## src/rtl/md_unit.sv

```systemverilog
// Multi-cycle multiply/divide unit holding the architectural HI/LO pair.
// Multiplies take MUL_CYCLES cycles; divides run 32 restoring steps plus a sign-fix cycle.
module md_unit #(
  parameter int unsigned MUL_CYCLES = 4
) (
  input  logic        clk,
  input  logic        rst,
  input  logic        EX_MDStart,
  input  logic [2:0]  EX_MDOp,
  input  logic [31:0] EX_RSData,
  input  logic [31:0] EX_RTData,
  input  logic        MD_flush,
  output logic        isbusy,
  output logic [31:0] HI,
  output logic [31:0] LO
);

  typedef enum logic [1:0] {
    S_IDLE = 2'd0,
    S_MUL  = 2'd1,
    S_DIV  = 2'd2,
    S_FIX  = 2'd3
  } state_e;

  localparam logic [2:0] OP_NONE  = 3'd0;
  localparam logic [2:0] OP_MULT  = 3'd1;
  localparam logic [2:0] OP_MULTU = 3'd2;
  localparam logic [2:0] OP_DIV   = 3'd3;
  localparam logic [2:0] OP_DIVU  = 3'd4;
  localparam logic [2:0] OP_MTHI  = 3'd5;
  localparam logic [2:0] OP_MTLO  = 3'd6;
  localparam logic [2:0] OP_RSVD  = 3'd7;
  localparam logic [4:0] MUL_CNT_INIT = 5'(MUL_CYCLES - 1);

  state_e      state_q, state_d;
  logic [4:0]  cnt_q, cnt_d;
  logic [31:0] a_q, a_d;        // multiplicand, or raw dividend kept for divide-by-zero
  logic [31:0] b_q, b_d;        // multiplier, or divisor magnitude
  logic [32:0] rem_q, rem_d;
  logic [31:0] quot_q, quot_d;
  logic        sgn_q, sgn_d;
  logic        qneg_q, qneg_d;
  logic        rneg_q, rneg_d;
  logic [31:0] hi_q, hi_d;
  logic [31:0] lo_q, lo_d;
  logic        busy_q, busy_d;

  logic        accept_s;
  logic        is_mul_s;
  logic        is_div_s;
  logic [31:0] rs_abs_s;
  logic [31:0] rt_abs_s;
  logic [63:0] prod_s;
  logic [33:0] shift_s;
  logic [32:0] diff_s;
  logic        ge_s;
  logic [31:0] quot_fix_s;
  logic [31:0] rem_fix_s;

  assign accept_s = EX_MDStart && (state_q == S_IDLE) && !MD_flush &&
                    (EX_MDOp != OP_NONE) && (EX_MDOp != OP_RSVD);
  assign is_mul_s = (EX_MDOp == OP_MULT) || (EX_MDOp == OP_MULTU);
  assign is_div_s = (EX_MDOp == OP_DIV) || (EX_MDOp == OP_DIVU);
  assign rs_abs_s = ((EX_MDOp == OP_DIV) && EX_RSData[31]) ? (32'd0 - EX_RSData) : EX_RSData;
  assign rt_abs_s = ((EX_MDOp == OP_DIV) && EX_RTData[31]) ? (32'd0 - EX_RTData) : EX_RTData;

  // One 64x64 multiplier serves both flavours: sign-extend only for MULT.
  assign prod_s = {{32{sgn_q & a_q[31]}}, a_q} * {{32{sgn_q & b_q[31]}}, b_q};

  assign shift_s    = {rem_q, quot_q[31]};
  assign ge_s       = (shift_s >= {2'b00, b_q});
  assign diff_s     = shift_s[32:0] - {1'b0, b_q};
  assign quot_fix_s = qneg_q ? (32'd0 - quot_q) : quot_q;
  assign rem_fix_s  = rneg_q ? (32'd0 - rem_q[31:0]) : rem_q[31:0];

  // State register and all datapath flops.
  always_ff @(posedge clk) begin
    if (rst) begin
      state_q <= S_IDLE;
      cnt_q   <= 5'd0;
      a_q     <= 32'd0;
      b_q     <= 32'd0;
      rem_q   <= 33'd0;
      quot_q  <= 32'd0;
      sgn_q   <= 1'b0;
      qneg_q  <= 1'b0;
      rneg_q  <= 1'b0;
      hi_q    <= 32'd0;
      lo_q    <= 32'd0;
      busy_q  <= 1'b0;
    end else begin
      state_q <= state_d;
      cnt_q   <= cnt_d;
      a_q     <= a_d;
      b_q     <= b_d;
      rem_q   <= rem_d;
      quot_q  <= quot_d;
      sgn_q   <= sgn_d;
      qneg_q  <= qneg_d;
      rneg_q  <= rneg_d;
      hi_q    <= hi_d;
      lo_q    <= lo_d;
      busy_q  <= busy_d;
    end
  end

  // Next-state: a flush returns any in-flight operation straight to IDLE.
  always_comb begin
    state_d = state_q;
    case (state_q)
      S_IDLE: begin
        if (accept_s && is_mul_s) begin
          state_d = S_MUL;
        end else if (accept_s && is_div_s) begin
          state_d = S_DIV;
        end else begin
          state_d = S_IDLE;
        end
      end
      S_MUL: begin
        if (MD_flush || (cnt_q == 5'd0)) begin
          state_d = S_IDLE;
        end else begin
          state_d = S_MUL;
        end
      end
      S_DIV: begin
        if (MD_flush) begin
          state_d = S_IDLE;
        end else if (cnt_q == 5'd0) begin
          state_d = S_FIX;
        end else begin
          state_d = S_DIV;
        end
      end
      S_FIX:   state_d = S_IDLE;
      default: state_d = S_IDLE;
    endcase
  end

  // Datapath and HI/LO updates per state; a flush suppresses every write.
  always_comb begin
    cnt_d  = cnt_q;
    a_d    = a_q;
    b_d    = b_q;
    rem_d  = rem_q;
    quot_d = quot_q;
    sgn_d  = sgn_q;
    qneg_d = qneg_q;
    rneg_d = rneg_q;
    hi_d   = hi_q;
    lo_d   = lo_q;
    case (state_q)
      S_IDLE: begin
        if (accept_s) begin
          case (EX_MDOp)
            OP_MULT, OP_MULTU: begin
              a_d   = EX_RSData;
              b_d   = EX_RTData;
              sgn_d = (EX_MDOp == OP_MULT);
              cnt_d = MUL_CNT_INIT;
            end
            OP_DIV, OP_DIVU: begin
              a_d    = EX_RSData;
              b_d    = rt_abs_s;
              quot_d = rs_abs_s;
              rem_d  = 33'd0;
              qneg_d = (EX_MDOp == OP_DIV) && (EX_RSData[31] ^ EX_RTData[31]);
              rneg_d = (EX_MDOp == OP_DIV) && EX_RSData[31];
              cnt_d  = 5'd31;
            end
            OP_MTHI: hi_d = EX_RSData;
            OP_MTLO: lo_d = EX_RSData;
            default: cnt_d = cnt_q;
          endcase
        end else begin
          cnt_d = cnt_q;
        end
      end
      S_MUL: begin
        if (MD_flush) begin
          cnt_d = 5'd0;
        end else if (cnt_q != 5'd0) begin
          cnt_d = cnt_q - 5'd1;
        end else begin
          hi_d = prod_s[63:32];
          lo_d = prod_s[31:0];
        end
      end
      S_DIV: begin
        if (MD_flush) begin
          cnt_d = 5'd0;
        end else begin
          rem_d  = ge_s ? diff_s : shift_s[32:0];
          quot_d = {quot_q[30:0], ge_s};
          cnt_d  = (cnt_q != 5'd0) ? (cnt_q - 5'd1) : 5'd0;
        end
      end
      S_FIX: begin
        if (MD_flush) begin
          cnt_d = 5'd0;
        end else if (b_q == 32'd0) begin
          hi_d = a_q;
          lo_d = 32'hFFFF_FFFF;
        end else begin
          hi_d = rem_fix_s;
          lo_d = quot_fix_s;
        end
      end
      default: cnt_d = 5'd0;
    endcase
  end

  // Busy mirrors the next state so it drops on the same edge HI/LO are written.
  always_comb begin
    busy_d = (state_d != S_IDLE);
  end

  assign isbusy = busy_q;
  assign HI     = hi_q;
  assign LO     = lo_q;

endmodule

```

## config.mk

```make
export PLATFORM = asap7
export DESIGN_NAME = md_unit
export DESIGN_NICKNAME = d
export VERILOG_FILES = /design/src/rtl/md_unit.sv
export SDC_FILE = /design/constraint.sdc
export NUM_CORES = 2
export LEC_CHECK = 0
export ABC_AREA = 1
export BUFFER_PORTS_ARGS = -buffer_cell BUFx3_ASAP7_75t_R
export CORE_MARGIN = 1.5
export CORE_UTILIZATION = 45
export CORNER = TC
export CTS_BUF_LIST = BUFx4_ASAP7_75t_R
export CTS_CLUSTER_DIAMETER = 15
export DETAILED_ROUTE_END_ITERATION = 16
export PLACE_DENSITY = 0.72
export SYNTH_ARGS = -nofsm -noshare
export SYNTH_HDL_FRONTEND = slang
export SYNTH_SLANG_ARGS = --single-unit
```

## constraint.sdc

```tcl
# times in ps, capacitances in fF
create_clock -name clk -period 3560 [get_ports clk]
set_input_delay 178 -clock clk [delete_from_list [all_inputs] [get_ports clk]]
set_output_delay 178 -clock clk [all_outputs]
set_load 10 [all_outputs]
```

Yosys cells after proc, flatten, opt, wreduce, memory -nomap -nowiden --
Cells that the tools add are included.
Word-level totals: word-level logic and storage cells 119, flip-flop bits (word level) 204, input port bits 71, output and inout bits 65
Cells by class: muxes and demuxes 42, bitwise operators 3, order comparisons 1, reduce and logical (&&, ||, !) cells 33, eq/ne operators 21, add/subtract/negate cells 6, multiply operators 1
Operators by type and width (count):
- 2-to-1 mux 32 bit | 19
- one-hot mux 32 bit (3 select lines) | 2
- 2-to-1 mux 33 bit | 4
- one-hot mux 32 bit (2 select lines) | 2
- subtractor 1 x 32 -> 32 bit (first input constant) | 4
- one-hot mux 33 bit (2 select lines) | 1
- multiplier 33 x 33 -> 64 bit | 1
- >= comparator 34 x 32 -> 1 bit | 1
- subtractor 33 x 32 -> 33 bit | 1
- zero test 32 bit | 1
- 2-to-1 mux 5 bit | 6
- one-hot mux 5 bit (4 select lines) | 1
- inequality test 2 bit (second input constant) | 6
- AND reduction 3 bit | 4
- AND reduction 6 bit | 2
- one-hot mux 5 bit (2 select lines) | 1
- == test 3 bit (second input constant) | 3
- logical AND 1 bit | 9
- one-hot mux 2 bit (4 select lines) | 1
- AND reduction 4 bit | 2
- == test 3 x 2 -> 1 bit (second input constant) | 2
- 2-to-1 mux 2 bit | 3
- inequality test 2 x 1 -> 1 bit (second input constant) | 3
- inequality test 3 bit (second input constant) | 2
- other kinds (17) | 26

Logic depth before layout (Yosys ltp) --
depth in word-level cells 10, depth in mapped cells 49, depth with buffers taken out 45

Worst setup path after synthesis --
OpenSTA, ideal clock, no wires.
path kind reg-to-reg, start register a_q[1], end register hi_q[26] (netlist: HI[26]), setup time 20.6 ps, stages on the path, launching flop included 46, arrival time 1223.4 ps, buffers on the path 4, data required time 3539.4 ps, setup slack 2316.0 ps, cell sequence DFFHQNx1 BUFx6f BUFx2 BUFx2 BUFx2 NOR2x1 XOR2x2 AO32x1 FAx1 INVx1 FAx1 INVx1 NAND2x2 INVx2 OAI21x1 XNOR2x2 XOR2x2 FAx1 (+10 left out) INVx1 AOI21x1 INVx1 AOI21x1 INVx1 AOI21x1 INVx1 AO21x1 NAND2x1 AOI21x1 AO21x1 AO21x1 AOI21x1 OAI21x1 AO21x1 XOR2x2 NAND2x1 AOI21x1
Between the ends: word-level cells in the longest chain between the ends 4
RTL lines:
- from (decl) | RTL line 37 | logic [31:0] a_q, a_d;
- from (signal assigned) | RTL line 81 | a_q <= 32'd0;
- from (signal assigned) | RTL line 94 | a_q <= a_d;
- multiplier 33 x 33 -> 64 bit | RTL line 68 | assign prod_s = {{32{sgn_q & a_q[31]}}, a_q} * {{32{sgn_q & b_q[31]}}, b_q};
- 2-to-1 mux 32 bit | RTL line 183 | end else if (cnt_q != 5'd0) begin
- 2-to-1 mux 32 bit | RTL line 181 | if (MD_flush) begin
- one-hot mux 32 bit (3 select lines) | RTL line 153 | case (state_q)
- to (signal assigned) | RTL line 101 | hi_q <= hi_d;
- to (decl) | RTL line 44 | logic [31:0] hi_q, hi_d;
No other way between the ends. The select of a mux whose other input is x is not followed. A chain may end at the register's enable or synchronous reset.

Worst setup path after layout --
start register a_q[2], end register hi_q[18] (netlist: HI[18])
The elaborated chain is that of the path after synthesis.

==> flow_metrics.py <==
metrics = {
    "logic_synthesis": {
        "synth_area_leaders": "FAx1 (28%), NOR2x1 (14%), INVx1 (12%), XOR2x2 (8.2%), DFFHQNx1 (7.8%)",
        "yosys_warnings": 1,
        "synth_top_area_share": 0.2762,
        "synth.distinct_cells": 40,
        "synthFlopType": "DFFHQNx1",
        "synth-seq-cells": 204,
        "synth_top_cell_by_area": "FAx1",
        "synthesis.area_um2": 761.1,
        "ys_async_sr_fraction": 0,
        "synth_nets": 8375,
        "syn_inst": 7274,
        "ys_seq_area_frac": 0.07816,
        "synth.avg_cell_area_um2": 0.1046,
    },
    "worst_setup_path": {
        "path_buf_inv": 11,
        "r2r_start": "a_q[2]",
        "crit_cells": 43,
        "crit_fanout": 32,
        "r2r_cells": 43,
        "startpoint": "a_q[2]",
        "required_ps": 3648,
        "arrival_ps": 1468,
        "critical-path-top-delay-family": "compound AO/OA/AOI/OAI gates",
        "cpMostUsedCell": "INVx1",
        "critical-path-max-stage-delay_ps": 138,
        "worst-setup-path-type": "reg -> reg",
        "critPathSlowestCell": "DFFHQNx2",
        "endpoint_kind": "flip-flop",
        "worstSetupStartpointType": "flip-flop",
    },
    "finish": {
        "nNetsFinal": 8253,
        "antennaDiodeCount": 0,
        "regArea_um2": 60.29,
        "fillCellCount": 8394,
        "multiInputGateArea_um2": 582.1,
        "fin_area_um2": 770.6,
        "post_route_cells_drive_above_1_share": 0.1955,
        "areaGrowthSynthToFinish_pct": 1.245,
    },
    "pwr": {
        "ir_worst_vdd_uv": 231.2,
        "intPower_w": 0.0001620,
        "switching_power_w": 0.0001523,
        "seqPwrFrac": 0.259,
        "combPwrFrac": 0.550,
        "pwr_density_cell_nw_per_um2": 408.9,
        "power.total_w": 0.0003151,
        "sw_frac_of_total": 0.4835,
        "leakagePower_nw": 751.0,
        "power_frac_clock": 0.191,
    },
    "routing": {
        "vias": 58250,
        "viasPerCell": 7.706,
        "post-route-drc-count": 0,
        "wl_um": 22150,
        "route.antenna.remaining_nets": 0,
        "wire_per_inst_um": 2.931,
        "drt_iter0_markers": 1269,
        "drt_pass1_iterations": 5,
    },
    "sta": {
        "slew_headroom": 0.2000,
        "setup_tns_ps": 0,
        "tightest_slew_ps": 256.0,
        "whs_ps": 61.23,
        "fin_crit_ps": 1380,
        "rsz0062_at_grt": "no",
        "setup_viol": 0,
        "fmax_mhz": 724.7,
        "hold_violations": 0,
        "maxSlewViolCount": 0,
        "period_share": 0.3876,
        "clock_skew_ps": 9.378,
    },
    "placement": {
        "io_buffers": 135,
        "gp_congestion": 0.6526,
        "placed_area_um2": 764.0,
        "hpwlAfterDp_um": 17450,
    },
    "floorplan": {
        "io_pins": 136,
        "core_um2": 1675,
        "dieArea_um2": 1947,
        "dieWidth_um": 44.13,
        "rows": 151,
        "start_util": 0.4543,
        "die_h_um": 44.13,
    },
    "global_routing": {
        "grt_first_pass_wirelength_um": 32700,
        "overflow": 0,
        "grt_max_degree": 76,
        "grt_pass1_vias": 54400,
        "grt_usage": 0.1360,
    },
    "clock_network": {
        "cts.sinks": 204,
        "cts_made_buffers": 38,
        "clkLatencyLatePin_ps": 104,
        "cts-hold-fix-buffers": 0,
        "cts_root_buf": "BUFx4",
        "cts_buffer_depth": 3,
        "postCtsSetupBuffers": 0,
        "cts-resized-gates": 0,
        "h-tree-depth": 2,
        "tritoncts": "built",
        "clk_pin_slew_worst_paths_ps": 21,
    },
    "min_path": {
        "min-delay-path-class": "reg -> reg",
        "hold_depth": 1,
        "holdCritStartpoint": "LO[0]",
    },
    "flow_run": {
        "maxCapViolCount": 0,
    },
    "run_status": {
        "status": "finished clean",
    },
}
[cell usage after synthesis (75+ instances only)]
cell type / n
DFFHQNx1: 204
FAx1: 1030
XOR2x2: 387
OAI21x1: 124
AO32x1: 82
NOR2x1: 1189
AND2x2: 308
AO21x1: 435
AND3x1: 75
AOI21x1: 157
NAND2x1: 268
OA21x2: 202
XNOR2x2: 93
BUFx2: 363
INVx1: 2087
[cell families (layout without fill, tap and decap cells)]
kind of cell / Yosys count / in the layout / synth area share
buffers and inverters: 2469 / 2376 / 0.1570
DFF: 204 / 204 / 0.07816
and+or+nand+nor: 1961 / 1961 / 0.2281
AOI/OAI and AO/OA: 1121 / 1121 / 0.1578
xor gates and xnor gates: 480 / 480 / 0.1011
adders and majority gates: 1039 / 1039 / 0.2778
[layout by cell type (no fill, tap or decap), drive strengths merged, types with 17 or more instances in the layout]
cell type | Yosys | layout
INV | 2092 | 2105
NOR2 | 1193 | 1193
FA | 1030 | 1030
AO21 | 435 | 435
XOR2 | 387 | 387
AND2 | 309 | 309
BUF | 377 | 271
NAND2 | 270 | 270
DFFHQN | 204 | 204
OA21 | 202 | 202
AOI21 | 157 | 157
OAI21 | 124 | 124
XNOR2 | 93 | 93
AO32 | 82 | 82
AND3 | 75 | 75
OR3 | 57 | 57
AOI221 | 43 | 43
OA211 | 42 | 42
AND4 | 17 | 17
[final timing paths]
check,to,slack [ps]
hold reg to reg,LO[0],61
setup reg to reg,HI[18],2180
hold / removal,LO[0],61
setup / recovery,HI[18],2180
[final cells by class]
type	count	share of cell area
Multi-Input combinational cell	4601	0.7554
Clock buffer	56	0.007417
Timing Repair Buffer	215	0.02464
Tap cell	378	0.01430
Sequential cell	204	0.07824
Clock inverter	13	0.001041
Inverter	2092	0.1189
[metal layers]
layer	wire [µm]	GRT usage	share of wire	vias up
M6	52	0	0.0023	2
M2	6204	0.3007	0.28	32900
M4	4629	0.06966	0.21	565
M7	0	0	0	-
M5	748	0.02671	0.034	22
M3	10520	0.2691	0.47	5964
M1	-	-	-	18800
[power by group through the flow]
stage	sequential, W	clock, W	combinational, W
2_1_floorplan	0.0000768	0	0.000149
3_3_place_gp	0.0000839	0	0.000169
3_5_place_dp	0.0000840	0	0.000171
4_1_cts	0.0000814	0.0000589	0.000171
5_1_grt	0.0000817	0.0000618	0.000178
6_report	0.0000816	0.0000600	0.000173
[registers in the layout (all words and copies together), names as in the netlist]
signal and cells:
state_q 2, sgn_q 1, isbusy 1, b_q 32, cnt_q 5, qneg_q 1, LO 32, HI 32
rem_q 33, a_q 32, rneg_q 1, quot_q 32
[per-stage QoR]
step             util  instances  setup WS (ps)
6_report       0.4599       7559           2180
4_1_cts        0.4599       7559           2199
2_1_floorplan       -       7274           2316
3_5_place_dp   0.4560       7490           2205
5_1_grt        0.4599       7559           2148
3_3_place_gp   0.4560       7490           2212
Power figures use the tool's default switching activity.
